`src/rtl/serial_adder.sv`:
```
`default_nettype none
// ============================================================================
//  Module      : serial_adder (with helper cell full_adder)
//  Description : Bit-serial WIDTH-bit adder. Operands are accepted over a
//                valid/ready handshake, added one bit per clock LSB first
//                through a single full_adder cell and a carry flip-flop, and
//                the sum/carry-out are presented over a second valid/ready
//                handshake.
//  Revision    : 1.0 - initial release
// ============================================================================

// ----------------------------------------------------------------------------
// Single-bit full adder: the only arithmetic element in the serial datapath.
// ----------------------------------------------------------------------------
module full_adder (
   input  logic a_i,
   input  logic b_i,
   input  logic c_i,
   output logic s_o,
   output logic c_o
);

   // Sum is the parity of the three inputs, carry is their majority.
   always_comb begin
      s_o = a_i ^ b_i ^ c_i;
      c_o = (a_i & b_i) | (a_i & c_i) | (b_i & c_i);
   end

endmodule

// ----------------------------------------------------------------------------
// Serial adder top level.
// ----------------------------------------------------------------------------
module serial_adder #(
   parameter int WIDTH = 8
) (
   input  logic             clk,
   input  logic             rst_n,
   input  logic             in_valid,
   output logic             in_ready,
   input  logic [WIDTH-1:0] a,
   input  logic [WIDTH-1:0] b,
   input  logic             cin,
   output logic             out_valid,
   input  logic             out_ready,
   output logic [WIDTH-1:0] sum,
   output logic             cout
);

   // Bit counter only has to reach WIDTH-1.
   localparam int                 c_CNT_W = (WIDTH > 1) ? $clog2(WIDTH) : 1;
   localparam logic [c_CNT_W-1:0] c_LAST  = c_CNT_W'(WIDTH - 1);

   typedef enum logic [1:0] {
      IDLE = 2'd0,
      RUN  = 2'd1,
      DONE = 2'd2
   } state_t;

   // Control state
   state_t             state_q,     state_d;
   logic [c_CNT_W-1:0] count_q,     count_d;

   // Serial datapath
   logic [WIDTH-1:0]   a_sh_q,      a_sh_d;
   logic [WIDTH-1:0]   b_sh_q,      b_sh_d;
   logic [WIDTH-1:0]   sum_sh_q,    sum_sh_d;
   logic               carry_q,     carry_d;

   // Result holding registers
   logic [WIDTH-1:0]   sum_q,       sum_d;
   logic               cout_q,      cout_d;
   logic               out_valid_q, out_valid_d;

   // Full adder outputs and input handshake
   logic               fa_sum;
   logic               fa_carry;
   logic               accept;
   logic [WIDTH-1:0]   sum_shifted;

   // The one and only adder cell works on the current LSBs and the carry reg.
   full_adder u_fa (
      .a_i (a_sh_q[0]),
      .b_i (b_sh_q[0]),
      .c_i (carry_q),
      .s_o (fa_sum),
      .c_o (fa_carry)
   );

   // Ready is combinational so it drops immediately while reset is asserted.
   assign in_ready    = rst_n && (state_q == IDLE);
   assign accept      = in_valid && in_ready;

   // New sum bit enters at the MSB; after WIDTH shifts bit 0 lands in place.
   assign sum_shifted = {fa_sum, sum_shifted_tail(sum_sh_q)};

   assign out_valid   = out_valid_q;
   assign sum         = sum_q;
   assign cout        = cout_q;

   // Drops the LSB of the partial sum so the new bit can be prepended.
   function automatic logic [WIDTH-2:0] sum_shifted_tail(input logic [WIDTH-1:0] v);
      return v[WIDTH-1:1];
   endfunction

   // Next-state and datapath update: every register holds unless its state acts.
   always_comb begin
      state_d     = state_q;
      count_d     = count_q;
      a_sh_d      = a_sh_q;
      b_sh_d      = b_sh_q;
      sum_sh_d    = sum_sh_q;
      carry_d     = carry_q;
      sum_d       = sum_q;
      cout_d      = cout_q;
      out_valid_d = out_valid_q;

      case (state_q)
         IDLE: begin
            // Operands are captured only here; later input changes are ignored.
            if (accept) begin
               a_sh_d   = a;
               b_sh_d   = b;
               carry_d  = cin;
               count_d  = '0;
               sum_sh_d = '0;
               state_d  = RUN;
            end
         end

         RUN: begin
            // One bit per clock: shift operands right, collect sum bit at MSB.
            a_sh_d   = {1'b0, a_sh_q[WIDTH-1:1]};
            b_sh_d   = {1'b0, b_sh_q[WIDTH-1:1]};
            sum_sh_d = sum_shifted;
            carry_d  = fa_carry;
            if (count_q == c_LAST) begin
               // Last bit: publish the completed word and final carry together.
               sum_d       = sum_shifted;
               cout_d      = fa_carry;
               out_valid_d = 1'b1;
               state_d     = DONE;
            end else begin
               count_d = count_q + c_CNT_W'(1);
            end
         end

         DONE: begin
            // Result stays on the outputs until the consumer takes it.
            if (out_ready) begin
               out_valid_d = 1'b0;
               state_d     = IDLE;
            end
         end

         default: begin
            out_valid_d = 1'b0;
            state_d     = IDLE;
         end
      endcase
   end

   // State and datapath registers; reset aborts any operation in flight.
   always_ff @(posedge clk) begin
      if (!rst_n) begin
         state_q     <= IDLE;
         count_q     <= '0;
         a_sh_q      <= '0;
         b_sh_q      <= '0;
         sum_sh_q    <= '0;
         carry_q     <= 1'b0;
         sum_q       <= '0;
         cout_q      <= 1'b0;
         out_valid_q <= 1'b0;
      end else begin
         state_q     <= state_d;
         count_q     <= count_d;
         a_sh_q      <= a_sh_d;
         b_sh_q      <= b_sh_d;
         sum_sh_q    <= sum_sh_d;
         carry_q     <= carry_d;
         sum_q       <= sum_d;
         cout_q      <= cout_d;
         out_valid_q <= out_valid_d;
      end
   end

endmodule

`default_nettype wire

```
`config.mk`:
```
export PLATFORM = asap7
export DESIGN_NAME = serial_adder
export DESIGN_NICKNAME = d
export VERILOG_FILES = /design/src/rtl/serial_adder.sv
export SDC_FILE = /design/constraint.sdc
export NUM_CORES = 1
export LEC_CHECK = 0
export ABC_AREA = 1
export BUFFER_PORTS_ARGS = -buffer_cell BUFx2_ASAP7_75t_R
export CAP_MARGIN = 40
export CORE_MARGIN = 1
export CORE_UTILIZATION = 25
export CORNER = WC
export DETAILED_ROUTE_END_ITERATION = 8
export SYNTH_ARGS = -nofsm -noshare
export SYNTH_HDL_FRONTEND = slang
export SYNTH_SLANG_ARGS = --single-unit
```
`constraint.sdc`:
```
# times in ps, capacitances in fF
create_clock -name clk -period 541 [get_ports clk]
set_clock_uncertainty 5 [all_clocks]
set_input_delay 54.1 -clock clk [delete_from_list [all_inputs] [get_ports clk]]
set_output_delay 54.1 -clock clk [all_outputs]
set_load 3 [all_outputs]
```
== Word level (Yosys, flattened, before mapping) ==
Cells that the tools add are included.

* Bits in registers: 40
* Input bits: 21
* Output and inout bits: 11
* Logic and storage cells: 52

* $add $sub $neg: 1
* Equal/unequal tests: 7
* Mux-type cells: 18
* Bitwise logic cells: 8
* Reduce and logical (&&, ||, !) cells: 9

{| class="wikitable"
|+ Operators by type and width
! operator !! count
|-
| $pmux W8 S2 || 3
|-
| $mux W8 || 3
|-
| $reduce_and A3 Y1 || 3
|-
| $ne A2 B2 Y1 const B || 4
|-
| $mux W2 || 3
|-
| $mux W3 || 2
|-
| $pmux W2 S3 || 1
|-
| $pmux W3 S2 || 1
|-
| $reduce_and A2 Y1 || 2
|-
| $add A3 B1 Y3 const B || 1
|-
| $and A1 B1 Y1 || 3
|-
| $eq A3 B3 Y1 const B || 1
|-
| $mux W1 || 3
|-
| $pmux W1 S3 || 1
|-
| $eq A2 B1 Y1 const B || 1
|-
| $eq A2 B2 Y1 const B || 1
|-
| $logic_and A1 B1 Y1 || 2
|-
| $logic_not A2 Y1 || 1
|-
| $or A1 B1 Y1 || 2
|-
| $pmux W1 S2 || 1
|-
| $reduce_bool A2 Y1 || 1
|-
| $xor A1 B1 Y1 || 2
|-
| $not A1 Y1 || 1
|}

== Depth between registers and ports, before layout ==
Gate-level depths: netlist (run 1).

* Depth in word-level cells: 5
* Mapped depth: 7
* Depth with buffers taken out: 6

== Modules after synthesis ==
A second synthesis (run 1) with hierarchy kept.

* Cells, all modules: 234
* Area total of the unflattened synthesis: 31.201 um^2

{| class="wikitable"
|+ By module, submodules not included
! module !! instances !! cells each !! area each (um^2) !! seq. area each (um^2)
|-
| serial_adder || 1 || 231 || 30.851 || 11.372
|-
| full_adder || 1 || 3 || 0.350 || 0.000
|}

== Worst setup path after synthesis (run 1) ==
No wires, ideal clock.

* Path kind: register to register
* Start: reg state_q[0]
* End: reg sum_q[1] (netlist: sum[1])
* Library setup time: 29.9 ps
* Arrival time: 283.3 ps
* Data required time: 506.1 ps
* Slack: 222.8 ps
* Stages on the path, launching flop included: 8
* Path buffers: 1
* Clock period less this slack: 318.2 ps
* Cell sequence: DFFHQNx1 -> INVx1 -> NAND2x2 -> INVx2 -> NAND2x2 -> BUFx3 -> OR2x2 -> AOI21x1

* Longest elaborated chain between the ends: 2

{| class="wikitable"
|+ RTL lines
! item !! RTL line !! RTL
|-
| start: declaration || 61 || <nowiki>state_t state_q, state_d;</nowiki>
|-
| start signal: assignment || 176 || <nowiki>state_q <= state_d;</nowiki>
|-
| $eq A2 B1 Y1 || 118 || <nowiki>case (state_q)</nowiki>
|-
| $reduce_and A2 Y1 (no source line) || -- ||
|-
| end signal: assignment || 182 || <nowiki>sum_q <= sum_d;</nowiki>
|-
| end: declaration || 71 || <nowiki>logic [WIDTH-1:0] sum_q, sum_d;</nowiki>
|}

Every way passes these cells.
A chain may end at the register's enable or synchronous reset.

== Worst setup path in the final report (run 1) ==
* Start: reg state_q[1]
* End: reg sum_q[7] (netlist: sum[7])

The elaborated chain is that of the path after synthesis.

==> metrics.txt, run 1 <==
sequential share of the synthesized area=39.6%; DP Area=32.1 um2; wire length per cell=~1.3 um; vias in the first global route=between 1500 and 2000; gpl congestion=0.496; Rows=39; Critical Path Start Type=register; Setup WS post-layout=approximately 130 ps; Final Cell Area=around 33 um2; # clock sinks=39; Core ar.=112 um2; final worst-path cycle share=between 70% and 80%; total negative slack=0 ps; Worst Setup End Kind=register; Power Density=~4300 nW/um2; initial core utilization=25.6%; CP Max Fanout=23; Port Buffers=31; Top Ports=32; maxcap violations=0; Total Nets Final=276; CTS tree=done; synthesized area per cell=approximately 0.13 um2; Worst EP required=~610 ps; net count after synthesis=approximately 250; maximum VDD drop=1.16 mV; Min Hold Slack=23.1 ps; share of layout cells above drive strength 1=around a third; Die Span X=~13 um; Fmax=2.42 GHz; area growth from synthesis to layout=15.0%; antenna cells=0; post-layout minimum cycle time=a little over 400 ps; final setup fails=0; Reg clk slew, reported paths=approximately 36 ps; number of routed nets with antenna violations=0; overall power=approximately 140 uW; Die Y=roughly 13 um; CTS H-Tree Depth=2; RSZ-0062 raised after global routing=no; cell count after synthesis=around 230; final WL=between 400 and 500 um; CP arrival=~480 ps; Max Root-Sink Buffers=2; Worst Setup Path Type=register to register; initial drt markers=46; flops & latches, synth=39; CTS Buf Count=5; vias per cell=5.10; Worst Tran Pin Value=231 ps; Die ar.=162 um2; Root Driver=BUFx4; Residual DRC=0; Slew Limit Fails=0; Netlist cell types=20; Ys Warns=1; dpl ws=roughly 130 ps; endpoints failing hold=0; Post-Syn Area=28.7 um2; status=finished, final reports clean; later-pin clock latency in the skew report=just over 80 ps; via count=1699; Pleak=around 0.37 uW; HPWL Detailed=about 320 um; iteration count of the initial detailed-routing pass=2; Worst Hold Class=input port to register; post-cts repair resize count=0; grt total ovfl=0; post-CTS setup buffers=0; first-pass GRT wire length=between 700 and 800 um; relative max-transition margin=between 20 and 30%; GRT Overall Usage=3.51%; # hold bufs at CTS=0; pin count of the biggest net entering global routing=42
power by group:
| part | switching (uW) | internal, uW | total [uW] |
|---|---|---|---|
| logic | 13.3 | 9.45 | 23.0 |
| registers | 1.81 | 71.0 | 72.9 |
| clock network | 22.4 | 22.3 | 44.8 |
layer usage:
metal | part of all wire, % | routed length [um] | vias to the layer above | global-route usage (%)
M7 | 0 | 0 | - | 0
M6 | 0 | 0 | 0 | 0
M5 | 3.2 | 14 | 0 | 1.01
M4 | 8.7 | 38 | 18 | 2.15
M3 | 44 | 193 | 55 | 6.35
M2 | 44 | 193 | 866 | 7.81
M1 | - | - | 760 | -
placed cells by master, fill, tap and decap left out:
| cell | n |
|---|---|
| OA21x2 | 25 |
| NAND2x2 | 2 |
| BUFx4 | 5 |
| FAx1 | 1 |
| AND3x1 | 2 |
| DFFHQNx1 | 39 |
| NOR3x1 | 1 |
| AOI21x1 | 29 |
| INVx1 | 31 |
| INVx2 | 2 |
| BUFx2 | 33 |
| BUFx10 | 1 |
| BUFx4f | 1 |
| AND2x2 | 3 |
| NAND3x1 | 1 |
| INVx3 | 1 |
| OR2x2 | 9 |
| NOR2x1 | 21 |
| AO21x1 | 1 |
| BUFx5 | 2 |
| NAND2x1 | 28 |
| OAI21x1 | 17 |
logic make-up (layout without fill, tap and decap cells):
family / Yosys count / in the layout / share of synthesized area [%]
fa+ha+maj: 1 / 1 / 0.711
buf+inv: 48 / 76 / 10.4
simple gates: 67 / 67 / 21.3
flops: 39 / 39 / 39.6
compound gates: 72 / 72 / 27.9
synthesized netlist by cell type:
master / n / area share (%)
OA21x2: 25 / 8.9
NOR2x1: 21 / 6.4
NAND2x1: 28 / 8.5
BUFx2: 4 / 1.0
NOR3x1: 1 / 0.56
INVx1: 31 / 4.7
OAI21x1: 17 / 6.9
OR2x2: 9 / 2.7
BUFx5: 1 / 0.41
INVx2: 2 / 0.41
AO21x1: 1 / 0.30
BUFx6f: 4 / 2.0
NAND3x1: 1 / 0.56
DFFHQNx1: 39 / 40
AOI21x1: 29 / 12
AND2x2: 3 / 0.91
AND3x1: 2 / 0.61
NAND2x2: 2 / 1.0
BUFx3: 6 / 1.8
FAx1: 1 / 0.71
metrics by stage:
step / util (%) / instances
floorplan: - / 227
global placement: 28.6 / 325
detailed placement: 28.6 / 325
CTS: 29.5 / 333
global route: 29.5 / 333
finish: 29.5 / 333
area by class of cell:
class                           instances  area [um2]
Fill cell                             552        79.0
Multi-Input combinational cell        140        14.3
Clock buffer                            7       0.831
Sequential cell                        39        11.4
Tap cell                               78        2.27
Timing Repair Buffer                   35        2.64
Clock inverter                          1      0.0729
Inverter                               33        1.47
state kept, by name, indices dropped and copies added, names as in the netlist:
signal,flops
a_sh_q,8
sum_sh_q,7
state_q,2
sum,8
b_sh_q,8
carry_q,1
out_valid,1
cout,1
count_q,3
critical path: stages, from the launching register on:
cell,delay [ps]
DFFHQNx1,124
NAND2x2,87
INVx2,30
NAND2x2,80
OR2x2,60
AOI21x1,15
path summary, 6_finish.rpt:
kind              start   endpoint  slack (ps)  cells past startpoint
max          state_q[1]     sum[7]         128                      5
max reg2reg  state_q[1]     sum[7]         128                      5
min reg2reg   out_valid  out_valid          74                      1
min                a[1]  a_sh_q[1]          23                      4
No activity file was read; power rests on OpenSTA's default activity.
==> run 2: changes to the inputs <==
==> constraint.sdc (replaced) <==
# times in ps, capacitances in fF
create_clock -name clk -period 380 [get_ports clk]
set_clock_uncertainty 5 [all_clocks]
set_input_delay 38 -clock clk [delete_from_list [all_inputs] [get_ports clk]]
set_output_delay 38 -clock clk [all_outputs]
set_load 3 [all_outputs]
==> metrics.txt, run 2 (same netlist as run 1, synthesis figures left out) <==
status=finished, final reports clean; grt total ovfl=0 (unchanged); first-pass GRT wire length=761 um (+1.9%); CP Max Fanout=3 (-87%); Root Driver=BUFx4; Pleak=0.383 uW (+3.8%); vias in the first global route=1735 (-0.46%); Crit. Startpoint=state_q[1]; placed cell count=328 (+0.92%); DRT M2 WL=197 um (+2.1%); commonest non-fill, non-tap cell in the layout=DFFHQNx1; Worst Setup Path Type=register to primary output; vias per cell=5.16 (+1.1%); Worst Hold Class=input port to register; total negative slack=0 ps (unchanged); most frequent cells in the layout=39 x DFFHQNx1, 33 x BUFx2, 31 x INVx1; R2R Setup Slk=28 ps (-99 ps); CTS tree=done; share of layout cells above drive strength 1=34.0% (+1.0 points); Top Ports=32 (unchanged); post-layout minimum cycle time=between 300 and 400 ps; Slew Limit Fails=0 (unchanged); final WL=443 um (+0.91%); Worst Setup End Kind=primary output; Power Density=6300 nW/um2 (+48%); Post-Layout Cell Count=337 (+1.2%); DR WL M4=31 um (-18%); Die Y=12.7 um (unchanged); endpoints failing hold=0 (unchanged); Core ar.=112 um2 (unchanged); Rows=39 (unchanged); final worst-path cycle share=a little over nine tenths; maxcap violations=0 (unchanged); Residual DRC=0 (unchanged); # hold bufs at CTS=0 (unchanged); Worst EP required=337 ps (-273 ps); CTS H-Tree Depth=2 (unchanged); Worst Tran Pin Value=161 ps (-70.3 ps); Die ar.=162 um2 (unchanged); Die Span X=12.7 um (unchanged); initial drt markers=47 (+2.2%); HPWL Detailed=325 um (+1.9%); Port Buffers=31 (unchanged); wire length per cell=1.31 um (-0.29%); Fmax=between 2 and 3 GHz; reg2reg start=state_q[0]; Critical R2R Capture=sum[7]; area growth from synthesis to layout=17.1%; via count=1739 (+2.4%); iteration count of the initial detailed-routing pass=2 (unchanged); antenna cells=0 (unchanged); GRT Overall Usage=3.56% (+0.055 points); utilization after layout=30.0% (+0.53 points); relative max-transition margin=49.8% (+22 points); CP arrival=321 ps (-162 ps); gpl congestion=0.492 (-0.71%); maximum VDD drop=1.86 mV (+61%); Critical Path Start Type=register; CP Capture Point=in_ready; number of routed nets with antenna violations=0 (unchanged); wire length on M3=199 um (+3.1%); final setup fails=0 (unchanged); CTS Buf Count=5 (unchanged); later-pin clock latency in the skew report=81 ps (about the same); RSZ-0062 raised after global routing=no; initial core utilization=25.6% (unchanged); depth of the most critical reg-to-reg path=6 (+1); Max Root-Sink Buffers=2 (unchanged); # clock sinks=39 (unchanged); Reg clk slew, reported paths=38 ps (+2 ps); Total Nets Final=280 (+1.4%); pin count of the biggest net entering global routing=30 (-29%)
## run 2: how the worst min path moves through the flow
stage / startpoint / end / slack [ps] / cells after the start
after global placement: out_valid / out_valid / 77 / 1
after CTS: b[1] / b_sh_q[1] / 6 / 4
after floorplan: rst_n / count_q[0] / 67 / 3
final: b[1] / b_sh_q[1] / 7 / 4
after detailed placement: out_valid / out_valid / 74 / 1
after global routing: a[4] / a_sh_q[4] / 5 / 4
## run 2: area by class of cell
class                      instances  area (um2)
multi-input combinational        140        14.3
inverter                          33        1.47
sequential                        39        11.4
timing repair buffer              39        3.05
fill                             568        78.4
tap                               78        2.27
clock buffer                       6       0.948
clock inverter                     2       0.146
## run 2: repair_timing
item / 4_1_cts / 5_1_grt
setup buffers: 0 / 1
endpoints found under the setup margin: 0 / 1
gates resized for setup: 0 / 1
## run 2: stage by stage
step | total power, uW | setup WS, ps | hold WS (ps) | area (um2)
3_3_place_gp | 141 | 40.0 | 76.9 | 32.4
6_report | 212 | 16.4 | 7.29 | 33.6
4_1_cts | 213 | 2.14 | 6.19 | 33.5
2_1_floorplan | 136 | 61.8 | 67.3 | 28.7
5_1_grt | 218 | 5.93 | 5.19 | 33.6
3_5_place_dp | 141 | 32.6 | 74.3 | 32.4
## run 2: where the power goes
part	internal (uW)	total, uW	switching [uW]
Combinational	13.6	33.0	19.2
Clock	41.0	74.8	33.8
Sequential	101	104	2.56
## run 2: layer usage
layer / global-route usage (%) / share of wire [%] / vias to the layer above
M7: 0 / 0 / -
M6: 0 / 0 / 0
M5: 1.03 / 3.6 / 0
M4: 1.71 / 7.0 / 18
M3: 6.18 / 45 / 56
M2: 8.67 / 44 / 897
M1: - / - / 768
## run 2: worst max-delay path, cell delays in order, from the launching register on
cell	delay, ps
DFFHQNx1	107
BUFx3	44
NAND2x1	28
NOR2x1	21
BUFx2	40
